**src/rtl/hazard_unit.sv**
```systemverilog
// rtl/hazard_unit.sv - load-use stall, redirect flush/bubble and EX forwarding control
//
// Tracks the instructions in EX, MEM and WB as small shadow records and
// derives the pipeline hazard controls from them and the ID control bundle.
//
// Ports:
//   clk, rst                 core clock, asynchronous active-high reset
//   id_valid                 ID holds a real instruction
//   id_rs1, id_rs2, id_rd    ID register fields
//   id_valid_reg             {rs2, rs1, rd} field validity from decode
//   id_reg_write             ID instruction writes the RegFile
//   id_mem_read              ID instruction is a load
//   ex_redirect              taken branch / jump resolved in EX
//   stall                    hold PC and IF/ID (combinational)
//   flush_id                 clear IF/ID at this edge (combinational)
//   bubble_ex                load a NOP into ID/EX at this edge (combinational)
//   fwd_a, fwd_b             EX operand source: 0 RegFile, 1 EX/MEM, 2 MEM/WB
//   stall_count, flush_count saturating event counters
module hazard_unit #(
  parameter int CNT_W = 32
) (
  input  logic             clk,
  input  logic             rst,
  input  logic             id_valid,
  input  logic [4:0]       id_rs1,
  input  logic [4:0]       id_rs2,
  input  logic [4:0]       id_rd,
  input  logic [2:0]       id_valid_reg,
  input  logic             id_reg_write,
  input  logic             id_mem_read,
  input  logic             ex_redirect,
  output logic             stall,
  output logic             flush_id,
  output logic             bubble_ex,
  output logic [1:0]       fwd_a,
  output logic [1:0]       fwd_b,
  output logic [CNT_W-1:0] stall_count,
  output logic [CNT_W-1:0] flush_count
);

  typedef struct packed {
    logic       valid;
    logic [4:0] rd;
    logic       reg_write;
    logic       mem_read;
  } shadow_t;

  localparam shadow_t          SHADOW_EMPTY = '{valid: 1'b0, rd: 5'd0, reg_write: 1'b0, mem_read: 1'b0};
  localparam logic [CNT_W-1:0] CNT_ONE      = {{(CNT_W-1){1'b0}}, 1'b1};
  localparam logic [CNT_W-1:0] CNT_MAX      = {CNT_W{1'b1}};
  localparam logic [1:0]       SEL_RF       = 2'd0;
  localparam logic [1:0]       SEL_EX       = 2'd1;
  localparam logic [1:0]       SEL_MEM      = 2'd2;

  shadow_t ex_sh, mem_sh, wb_sh;

  logic       src1, src2;
  logic       ex_prod, mem_prod;
  logic       ex_hit1, ex_hit2, mem_hit1, mem_hit2;
  logic       load_use;
  logic [1:0] fwd_a_nxt, fwd_b_nxt;

  // The rd validity bit is implied by reg_write for producers; the WB
  // record is kept for visibility only since the RegFile is write-before-read.
  logic unused_ok;
  assign unused_ok = id_valid_reg[0] ^ (|wb_sh);

  always_comb begin
    src1     = id_valid_reg[1] && (id_rs1 != 5'd0);
    src2     = id_valid_reg[2] && (id_rs2 != 5'd0);

    ex_prod  = ex_sh.valid  && ex_sh.reg_write  && (ex_sh.rd  != 5'd0);
    mem_prod = mem_sh.valid && mem_sh.reg_write && (mem_sh.rd != 5'd0);

    ex_hit1  = ex_prod  && src1 && (ex_sh.rd  == id_rs1);
    ex_hit2  = ex_prod  && src2 && (ex_sh.rd  == id_rs2);
    mem_hit1 = mem_prod && src1 && (mem_sh.rd == id_rs1);
    mem_hit2 = mem_prod && src2 && (mem_sh.rd == id_rs2);

    load_use = id_valid && ex_sh.mem_read && (ex_hit1 || ex_hit2);

    // Redirect wins over load-use: the dependent instruction is squashed anyway.
    stall     = load_use && !ex_redirect;
    flush_id  = ex_redirect;
    bubble_ex = ex_redirect || load_use;

    // A load in EX is never a forwarding source; that case is bubbled above.
    fwd_a_nxt = SEL_RF;
    if (ex_hit1 && !ex_sh.mem_read) fwd_a_nxt = SEL_EX;
    else if (mem_hit1)              fwd_a_nxt = SEL_MEM;

    fwd_b_nxt = SEL_RF;
    if (ex_hit2 && !ex_sh.mem_read) fwd_b_nxt = SEL_EX;
    else if (mem_hit2)              fwd_b_nxt = SEL_MEM;
  end

  always_ff @(posedge clk or posedge rst) begin
    if (rst) begin
      ex_sh       <= SHADOW_EMPTY;
      mem_sh      <= SHADOW_EMPTY;
      wb_sh       <= SHADOW_EMPTY;
      fwd_a       <= SEL_RF;
      fwd_b       <= SEL_RF;
      stall_count <= '0;
      flush_count <= '0;
    end else begin
      wb_sh  <= mem_sh;
      mem_sh <= ex_sh;

      if (bubble_ex || !id_valid) begin
        ex_sh <= SHADOW_EMPTY;
      end else begin
        ex_sh.valid     <= 1'b1;
        ex_sh.rd        <= id_rd;
        ex_sh.reg_write <= id_reg_write;
        ex_sh.mem_read  <= id_mem_read;
      end

      if (bubble_ex || !id_valid) begin
        fwd_a <= SEL_RF;
        fwd_b <= SEL_RF;
      end else if (!stall) begin
        fwd_a <= fwd_a_nxt;
        fwd_b <= fwd_b_nxt;
      end

      if (stall && (stall_count != CNT_MAX))
        stall_count <= stall_count + CNT_ONE;
      if (flush_id && (flush_count != CNT_MAX))
        flush_count <= flush_count + CNT_ONE;
    end
  end

endmodule

```
**config.mk**
```make
export PLATFORM = ihp-sg13g2
export DESIGN_NAME = hazard_unit
export DESIGN_NICKNAME = d
export VERILOG_FILES = /design/src/rtl/hazard_unit.sv
export SDC_FILE = /design/constraint.sdc
export NUM_CORES = 1
export LEC_CHECK = 0
export ABC_AREA = 1
export ABC_CLOCK_PERIOD_IN_PS = 2680
export BUFFER_PORTS_ARGS = -buffer_cell sg13g2_buf_2
export CAP_MARGIN = 20
export CORE_ASPECT_RATIO = 1.25
export CORE_MARGIN = 20
export CORE_UTILIZATION = 45
export CTS_CLUSTER_SIZE = 5
export DETAILED_ROUTE_END_ITERATION = 10
export PLACE_DENSITY_LB_ADDON = 0.05
export SYNTH_ARGS = -nofsm -noshare
export SYNTH_HDL_FRONTEND = slang
export SYNTH_SLANG_ARGS = --single-unit
```
**constraint.sdc**
```tcl
create_clock -name clk -period 2.68 [get_ports clk]
set_input_delay 0.134 -clock clk [delete_from_list [all_inputs] [get_ports clk]]
set_output_delay 0.134 -clock clk [all_outputs]
set_load 0.01 [all_outputs]
```
==> results of run 1 <==
[what timing repair did]
action / CTS / global route
setup buffers: 0 / 20
endpoints found under the hold margin: 7 / 1
setup endpoints to repair: 0 / 63
hold buffers: 7 / 1
gates resized for setup: 0 / 21
[tightest hold or removal path: stages]
cell and delay (ns):
buf_2 0.06, and2_1 0.08, nand2_1 0.04, nor4_1 0.04
[routing by layer]
metal	up-vias	wire, um
Metal1	1950	-
Metal3	60	6110
Metal4	0	224
Metal2	1606	8460
Metal5	-	0
[registers in the layout (all words and copies together), names as in the netlist]
register,flops
mem_sh,7
fwd_b,2
flush_count,32
stall_count,32
fwd_a,2
ex_sh,8
[worst max-delay path by stage]
stage	depth (start not counted)	startpoint	slack (ns)	end
2_1_floorplan	18	stall_count[1]$_DFFE_PP0P_	0.35	stall_count[12]$_DFFE_PP0P_
3_3_place_gp	19	stall_count[1]$_DFFE_PP0P_	0.13	stall_count[15]$_DFFE_PP0P_
3_5_place_dp	19	stall_count[1]$_DFFE_PP0P_	0.07	stall_count[16]$_DFFE_PP0P_
4_1_cts	19	stall_count[1]$_DFFE_PP0P_	0.02	stall_count[16]$_DFFE_PP0P_
5_1_grt	20	stall_count[1]$_DFFE_PP0P_	-0.07	stall_count[16]$_DFFE_PP0P_
6_report	20	stall_count[0]$_DFFE_PP0P_	0.14	stall_count[10]$_DFFE_PP0P_
[cell usage after synthesis, drive strengths merged]
cell	instances	area [um2]
nand4	38	414
xor2	12	174
a22oi	1	10.8
nor2	36	269
nand2	77	573
xnor2	38	552
and4	1	14.5
and2	4	36.3
nand2b	6	54.4
nor4	5	54.4
nor2b	17	158
and3	1	12.7
dfrbpq	83	4070
a21oi	11	99.8
buf	17	238
o21ai	4	36.3
nor3	25	256
inv	65	354
nand3	34	308
[where the power goes]
part / internal (W) / switching (W)
combinational: 0.0000999 / 0.000110
sequential: 0.00174 / 0.0000431
clock: 0.000907 / 0.000406
[cell type report]
type / instances / area share
inverter: 65 / 0.0360
timing repair buffer: 164 / 0.157
multi-input combinational: 310 / 0.312
sequential: 83 / 0.412
clock buffer: 17 / 0.0758
clock inverter: 13 / 0.00716
[through the flow]
stage | worst slack, ns | power [W] | area (um2) | util
after detailed placement | 0.0737 | 0.00199 | 8640 | 0.529
after CTS | 0.0155 | 0.00332 | 9570 | 0.587
after global placement | 0.134 | 0.00199 | 8640 | 0.529
final | 0.145 | 0.00330 | 9880 | 0.606
after floorplan | 0.346 | 0.00190 | 7680 | -
after global routing | -0.0664 | 0.00342 | 9880 | 0.606
[kinds of logic after synthesis]
kind of cell | Yosys count
flip-flops | 83
AND/OR/NAND/NOR | 244
buffers and inverters | 82
XOR/XNOR | 50
AO/OA/AOI/OAI | 16
==> impl_metrics.py, run 1 <==
metrics = {
    "outcome": {
        "outcome": "finished, violations left",
        "violations": "fanout limit",
    },
    "clocking": {
        "cts_sinks": 83,
        "htreeDepth": 4,
        "clockBufferDepth": 2,
        "cts-root-buf": "buf_8",
        "clk_pin_slew_ns": 0.03,
        "cts_tree": "built",
        "clk_latency_ns": 0.30,
        "cts_buffers": 17,
    },
    "grt": {
        "grt_use_total": 0.0699,
        "grt_pass1_wl_mm": 23.0,
        "grt_max_degree": 17,
        "antenna_found_initial": 0,
        "grt_pass1_vias": 3600,
        "use_metal3": 0.102,
        "use_metal2": 0.187,
        "grt_use_metal4": 0,
        "busiest_layer": "Metal2",
        "grt-ovfl-total": 0,
    },
    "floorplanning": {
        "dieArea_um2": 29200,
        "core_area_um2": 16300,
        "die_x_um": 157,
        "start_util": 0.471,
        "num_rows": 37,
        "tap_cells": 0,
        "dieHeight_um": 186,
        "io_pins": 95,
    },
    "finish": {
        "final_cell_mix": "buf_2 (97), dfrbpq_1 (80), inv_1 (77)",
        "final_nets": 665,
        "multi_input_area_um2": 3080,
        "final_cell_count_no_fill": 652,
        "final_common_cell": "buf_2",
        "syn_to_final_growth_pct": 28.6,
        "antenna_cells": 0,
        "drive_gt1_frac": 0.218,
        "n_fill_cell": 871,
        "seqCellArea_um2": 4070,
    },
    "worst_setup_path": {
        "critical_path.max_stage_delay_ns": 0.21,
        "crit_type": "reg -> reg",
        "cp_slowest_cell": "nand4_1",
        "reg2reg_slack_ns": 0.14,
        "required_ns": 2.86,
        "crit_fanout": 8,
        "start_kind": "register",
        "path_cells": "nand2_2, nor2_2, nand2_2, nor2_2, nand4_1, nor3_2, nand4_1, buf_2, nor3_2, nand4_1, nor3_2, nand4_1, nor3_2, nand4_1, buf_8, buf_16, buf_1, nand3_1, nand2_1, nand2_1",
        "regToRegStartpoint": "stall_count[0]$_DFFE_PP0P_",
        "path_buf_inv": 4,
        "r2r_cells": 20,
        "crit_path_end_kind": "register",
        "path_delay_family": "simple AND/OR/NAND/NOR gates",
        "r2r-end": "stall_count[10]$_DFFE_PP0P_",
        "worstPathArrival_ns": 2.72,
        "path_common_cell": "nand4_1",
    },
    "synth": {
        "synth.avg_cell_area_um2": 16.2,
        "synth_cell_types": 26,
        "syn-cell-area_um2": 7680,
        "synth_comb_area_leader": "simple AND/OR/NAND/NOR gates",
        "synthesis.nets": 499,
        "synth.area.mux_share": 0,
        "yosysWarnings": 1,
        "synth-compound-area-share": 0.0191,
        "netlist_instances": 475,
        "yosys.area_share.simple": 0.280,
        "synth_seq_cells": 83,
        "synthXorXnorAreaFrac": 0.0945,
        "ys_seq_area_frac": 0.529,
    },
    "detailed_routing": {
        "drt_iter0_markers": 183,
        "drc_errors": 0,
        "postRouteWirelength_mm": 14.8,
        "ant_nets": 0,
        "vias": 3616,
        "via_per_inst": 5.55,
        "first_pass_iters": 4,
        "wl_per_cell_um": 22.7,
    },
    "timing": {
        "rsz0062_at_grt": "true",
        "tns_ns": 0,
        "whs_ns": 0.0795,
        "worst_pin_slew_ns": 0.428,
        "slew_headroom": 0.829,
        "min_period_ns": 2.54,
        "max_freq_mhz": 394,
        "drv_fanout": 1,
        "period_share": 0.946,
        "hold_viol": 0,
        "setup_viol": 0,
        "fin_skew_ns": 0.0159,
        "slew_violations": 0,
    },
    "placement": {
        "port_buffers": 93,
        "hpwl_mm": 11.3,
        "place_inst": 594,
        "gp_congestion": 0.506,
    },
    "power": {
        "power-per-cell-area_nw_per_um2": 334,
        "leakage_nw": 460,
        "ir_worst_vdd_v": 0.00846,
    },
    "min_path": {
        "hold_end": "fwd_b[1]$_DFF_PP0_",
        "min_delay_path_depth": 4,
        "hold_path.class": "in -> reg",
        "hp-start": "id_valid_reg[2]",
    },
    "run": {
        "maxCapViolations": 0,
    },
}
Note: power is estimated with default switching activity, not from simulation.
==> run 2: changes to the inputs <==
==> constraint.sdc (replaced) <==
create_clock -name clk -period 2.68 [get_ports clk]
set_input_delay 0.402 -clock clk [delete_from_list [all_inputs] [get_ports clk]]
set_output_delay 0.402 -clock clk [all_outputs]
set_load 0.01 [all_outputs]
==> run 2 against run 1 <==
  * The run still ends with fanout limit unresolved
  * Sequential power hardly changed
  * Routed wire length is 0.15% lower
  * Cell count is 2.5% lower
  * Worst hold slack better by 0.13 ns
  * Global-route usage hardly changed
  * Clock power hardly changed
  * Clock skew is 0.0095 ns lower
  * Critical endpoint is now flush_count[29]$_DFFE_PP0P_
  * Largest cell class unchanged
  * Highest routed layer unchanged
==> impl_metrics.py, run 2 (synthesized netlist as in run 1, its figures left out) <==
metrics = {
    "floorplanning": {
        "io_pins": 95,
        "dieArea_um2": 29200,
        "die_x_um": 157,
        "dieHeight_um": 186,
        "tap_cells": 0,
        "num_rows": 37,
        "start_util": 0.471,
        "core_area_um2": 16300,
    },
    "power": {
        "p_sw_w": 0.000552,
        "total_power_w": 0.00329,
        "power-per-cell-area_nw_per_um2": 343,
        "p_seq_frac": 0.541,
        "pwr-share-comb": 0.061,
        "leakage_nw": 471,
        "internal_power_w": 0.00274,
        "swShare": 0.168,
        "pwr-share-clk": 0.398,
        "ir_worst_vdd_v": 0.00452,
    },
    "grt": {
        "grt_max_degree": 17,
        "grt-ovfl-total": 0,
        "antenna_found_initial": 0,
        "grt_pass1_vias": 3608,
        "grt_use_total": 0.0704,
        "grt_pass1_wl_mm": 23.1,
    },
    "detailed_routing": {
        "vias": 3462,
        "drt_iter0_markers": 154,
        "ant_nets": 0,
        "postRouteWirelength_mm": 14.8,
        "drc_errors": 0,
        "via_per_inst": 5.44,
        "first_pass_iters": 4,
        "wl_per_cell_um": 23.2,
    },
    "timing": {
        "whs_ns": 0.211,
        "hold_viol": 0,
        "drv_fanout": 1,
        "max_freq_mhz": 411,
        "slew_violations": 0,
        "slew_headroom": 0.832,
        "fin_skew_ns": 0.00637,
        "worst_pin_slew_ns": 0.420,
        "tns_ns": 0,
        "setup_viol": 0,
        "min_period_ns": 2.43,
        "period_share": 0.908,
    },
    "worst_setup_path": {
        "required_ns": 2.85,
        "crit_fanout": 5,
        "worstPathArrival_ns": 2.61,
        "crit_path_end_kind": "register",
        "r2r_cells": 14,
        "crit_type": "reg -> reg",
        "reg2reg_slack_ns": 0.25,
        "start_kind": "register",
    },
    "finish": {
        "final_nets": 649,
        "n_fill_cell": 891,
        "multi_input_area_um2": 3070,
        "seqCellArea_um2": 4070,
        "final_cell_count_no_fill": 636,
        "drive_gt1_frac": 0.223,
        "top_regs": "flush_count: 32 flops, stall_count: 32 flops, ex_sh: 8 flops",
        "final_cell_mix": "buf_2 (102), dfrbpq_1 (82), inv_1 (78)",
        "antenna_cells": 0,
        "final_common_cell": "buf_2",
        "syn_to_final_growth_pct": 25.0,
    },
    "outcome": {
        "violations": "fanout limit",
        "outcome": "finished, violations left",
    },
    "run": {
        "maxCapViolations": 0,
    },
    "placement": {
        "gp_congestion": 0.506,
        "port_buffers": 93,
        "place_inst": 595,
        "hpwl_mm": 11.6,
    },
    "clocking": {
        "clockBufferDepth": 2,
        "cts_buffers": 17,
        "cts-root-buf": "buf_8",
        "cts_tree": "built",
        "htreeDepth": 4,
        "cts_sinks": 83,
        "clk_pin_slew_ns": 0.03,
        "clk_latency_ns": 0.29,
    },
    "min_path": {
        "min_delay_path_depth": 0,
        "hold_path.class": "reg -> reg",
    },
}
run 2: cell types whose count changed in the layout (fill, tap and decap cells not counted), moves of 5 or more:
cell,delta
buf_4,+5
dlygate4sd3_1,-8
buf_2,+5
buf_1,-14
run 2: final cells by class:
class                           instances  area share
Inverter                               65      0.0368
Multi-Input combinational cell        310       0.319
Clock buffer                           17      0.0780
Clock inverter                         13     0.00737
Timing Repair Buffer                  148       0.135
Sequential cell                        83       0.424
run 2: critical path: stages, from the launching register on:
cell	delay [ns]
dfrbpq_1	0.23
nand3_1	0.15
nor3_2	0.14
nand4_1	0.21
nor3_2	0.14
nand4_1	0.16
nor3_1	0.21
nand4_1	0.19
nor3_1	0.17
nand4_1	0.22
nor3_1	0.16
nand4_1	0.13
nor3_1	0.11
nor2_1	0.05
nor2_1	0.04
run 2: routing by layer:
metal | wire [um] | global-route usage | part of all wire
Metal2 | 8500 | 0.183 | 0.58
Metal3 | 6140 | 0.107 | 0.42
Metal4 | 138 | 0 | 0.0093
Metal5 | 0 | 0 | 0
run 2: final timing paths:
path | startpoint | to
max | flush_count[0]$_DFFE_PP0P_ | flush_count[29]$_DFFE_PP0P_
min | ex_sh[1]$_DFF_PP0_ | mem_sh[1]$_DFF_PP0_
max reg2reg | flush_count[0]$_DFFE_PP0P_ | flush_count[29]$_DFFE_PP0P_
min reg2reg | ex_sh[1]$_DFF_PP0_ | mem_sh[1]$_DFF_PP0_
max in group asynchronous | rst | flush_count[0]$_DFFE_PP0P_
min in group asynchronous | rst | ex_sh[4]$_DFF_PP0_
run 2: power groups by stage:
stage	Combinational [W]	Clock [W]	Sequential (W)
3_3_place_gp	0.000194	0	0.00179
3_5_place_dp	0.000197	0	0.00180
4_1_cts	0.000198	0.00133	0.00178
5_1_grt	0.000228	0.00138	0.00179
2_1_floorplan	0.0000943	0	0.00180
6_report	0.000201	0.00131	0.00178
run 2: what timing repair did:
item	CTS	global route
hold buffers	0	0
resized for setup	0	9
setup buffers	0	11
endpoints found under the setup margin	0	63
run 2: stage by stage:
stage,util,area [um2],worst slack [ns]
3_5_place_dp,0.530,8650,0.0368
4_1_cts,0.581,9470,0.00515
6_report,0.589,9600,0.247
5_1_grt,0.589,9600,-0.0345
3_3_place_gp,0.530,8650,0.0911
2_1_floorplan,-,7680,0.346
==> run 3: changes to the inputs <==
ABC_CLOCK_PERIOD_IN_PS = 2450   (was 2680)
clock period = 2.45 ns   (was 2.68 ns; I/O delays follow)
==> run 3 against run 2 <==
  * Register-to-register slack got worse by 0.23 ns
  * Design area rose by 3.9%
  * First-iteration DRC count up 50%
  * Sequential power up 9.6%
  * Sequential cell count unchanged
  * Critical path type unchanged
  * The run still ends with fanout limit unresolved
  * Critical endpoint is now stall_count[21]$_DFFE_PP0P_
==> impl_metrics.py, run 3 (synthesized netlist as in run 1, its figures left out) <==
metrics = {
    "outcome": {
        "outcome": "finished, violations left",
        "violations": "fanout limit",
    },
    "power": {
        "ir_worst_vdd_v": 0.00560,
        "p_seq_frac": 0.539,
        "pwr-share-comb": 0.065,
        "pwr-share-clk": 0.397,
        "leakage_nw": 456,
        "swShare": 0.169,
        "internal_power_w": 0.00301,
        "p_sw_w": 0.000614,
        "power-per-cell-area_nw_per_um2": 363,
    },
    "placement": {
        "dp_slack_ns": -0.0499,
        "hpwl_mm": 11.6,
        "placed_area_um2": 8810,
        "port_buffers": 93,
        "gp_congestion": 0.506,
        "place_inst": 611,
    },
    "timing": {
        "rsz0062_at_grt": "true",
        "worst_pin_slew_ns": 0.419,
        "hold_viol": 0,
        "fin_ws_ns": 0.0209,
        "setup_viol": 0,
        "min_period_ns": 2.43,
        "slew_headroom": 0.833,
        "max_freq_mhz": 412,
        "period_share": 0.991,
        "fin_skew_ns": 0.00636,
        "slew_violations": 0,
        "drv_fanout": 1,
    },
    "detailed_routing": {
        "vias": 3642,
        "drt_iter0_markers": 231,
        "wl_per_cell_um": 22.6,
        "first_pass_iters": 4,
        "via_per_inst": 5.49,
        "postRouteWirelength_mm": 15.0,
        "ant_nets": 0,
        "drc_errors": 0,
    },
    "grt": {
        "grt_max_degree": 17,
        "antenna_found_initial": 0,
        "grt_pass1_wl_mm": 23.1,
        "grt-ovfl-total": 0,
        "grt_pass1_vias": 3680,
        "use_metal3": 0.107,
        "grt_use_metal4": 0,
        "use_metal2": 0.185,
        "grt_use_total": 0.0708,
        "busiest_layer": "Metal2",
    },
    "worst_setup_path": {
        "start_kind": "register",
        "crit_path_end_kind": "register",
        "regToRegStartpoint": "stall_count[1]$_DFFE_PP0P_",
        "r2r-end": "stall_count[21]$_DFFE_PP0P_",
        "reg2reg_slack_ns": 0.02,
        "required_ns": 2.62,
        "r2r_cells": 19,
        "startpoint": "stall_count[1]$_DFFE_PP0P_",
        "worstPathArrival_ns": 2.60,
        "endpoint": "stall_count[21]$_DFFE_PP0P_",
        "crit_type": "reg -> reg",
        "crit_fanout": 8,
    },
    "clocking": {
        "cts_hold_buf": 0,
        "cts_buffers": 17,
        "cts_tree": "built",
        "htreeDepth": 4,
        "cts-root-buf": "buf_8",
        "clk_latency_ns": 0.30,
        "cts_sinks": 83,
        "clk_pin_slew_ns": 0.03,
        "clockBufferDepth": 2,
    },
    "floorplanning": {
        "core_area_um2": 16300,
        "start_util": 0.471,
        "tap_cells": 0,
        "dieHeight_um": 186,
        "num_rows": 37,
        "dieArea_um2": 29200,
        "io_pins": 95,
        "die_x_um": 157,
    },
    "finish": {
        "final_common_cell": "buf_2",
        "syn_to_final_growth_pct": 29.9,
        "final_nets": 676,
        "fin_area_um2": 9980,
        "n_fill_cell": 871,
        "antenna_cells": 0,
        "top_regs": "flush_count: 32 flops, stall_count: 32 flops, ex_sh: 8 flops",
        "final_cell_mix": "buf_2 (100), dfrbpq_1 (79), inv_1 (78)",
        "final_cell_count_no_fill": 663,
        "drive_gt1_frac": 0.229,
    },
    "min_path": {
        "hold_path.class": "reg -> reg",
    },
    "run": {
        "maxCapViolations": 0,
    },
}
-- run 3: cell types whose count changed in the layout (fill, tap and decap cells not counted), moves of 3 or more --
cell | before | now
buf_8 | 1 | 7
buf_1 | 41 | 64
dfrbpq_2 | 1 | 4
dfrbpq_1 | 82 | 79
-- run 3: layer usage --
layer / vias to the layer above / routed length (um)
Metal1: 1982 / -
Metal2: 1601 / 8540
Metal3: 59 / 6230
Metal4: 0 / 237
Metal5: - / 0
-- run 3: cell type report --
cell class / instances / area (um2) / area share
inverter: 65 / 354 / 0.0355
multi-input combinational: 310 / 3080 / 0.309
sequential: 83 / 4070 / 0.408
clock buffer: 17 / 749 / 0.0751
timing repair buffer: 175 / 1650 / 0.165
clock inverter: 13 / 70.8 / 0.00709
-- run 3: critical path, cell delays in order, from the launching register on --
cell and delay (ns):
dfrbpq_2 0.19, nand2_2 0.05, nor2_2 0.08, nand2_2 0.06, nor2_2 0.07, nand4_1 0.16
nor3_2 0.14, nand4_1 0.17, nor3_2 0.16, nand4_1 0.17, nor3_2 0.14, nand4_1 0.20
nor3_2 0.13, nand4_1 0.16, buf_8 0.14, buf_16 0.08, buf_4 0.09, nand3_1 0.04
nand2_1 0.05, nand2_1 0.03
-- run 3: metrics by stage --
stage	hold WS (ns)	utilization	TNS, ns	total power, W
6_report	0.206	0.612	0	0.00362
2_1_floorplan	0.193	-	0	0.00207
4_1_cts	0.201	0.592	0	0.00364
5_1_grt	0.193	0.612	-5.55	0.00374
3_3_place_gp	0.196	0.540	0	0.00219
3_5_place_dp	0.198	0.540	-0.482	0.00219
-- run 3: worst min path at each step --
stage	from	end	slack, ns	cells after the start
3_3_place_gp	ex_sh[7]$_DFF_PP0_	mem_sh[7]$_DFF_PP0_	0.20	0
3_5_place_dp	ex_sh[7]$_DFF_PP0_	mem_sh[7]$_DFF_PP0_	0.20	0
5_1_grt	id_rd[1]	ex_sh[3]$_DFF_PP0_	0.19	2
2_1_floorplan	ex_sh[7]$_DFF_PP0_	mem_sh[7]$_DFF_PP0_	0.19	0
4_1_cts	id_rd[1]	ex_sh[3]$_DFF_PP0_	0.20	2
6_report	ex_sh[7]$_DFF_PP0_	mem_sh[7]$_DFF_PP0_	0.21	0
-- run 3: power by group through the flow --
stage	Clock [W]	Combinational [W]	Sequential [W]
floorplan	0	0.000103	0.00197
global placement	0	0.000226	0.00196
detailed placement	0	0.000230	0.00196
CTS	0.00146	0.000232	0.00195
global route	0.00152	0.000262	0.00196
finish	0.00144	0.000234	0.00195
-- run 3: timing repair --
action,in CTS,in global routing
setup buffers,2,21
endpoints found under the setup margin,15,64
gates resized for setup,2,24
pin swaps,2,17
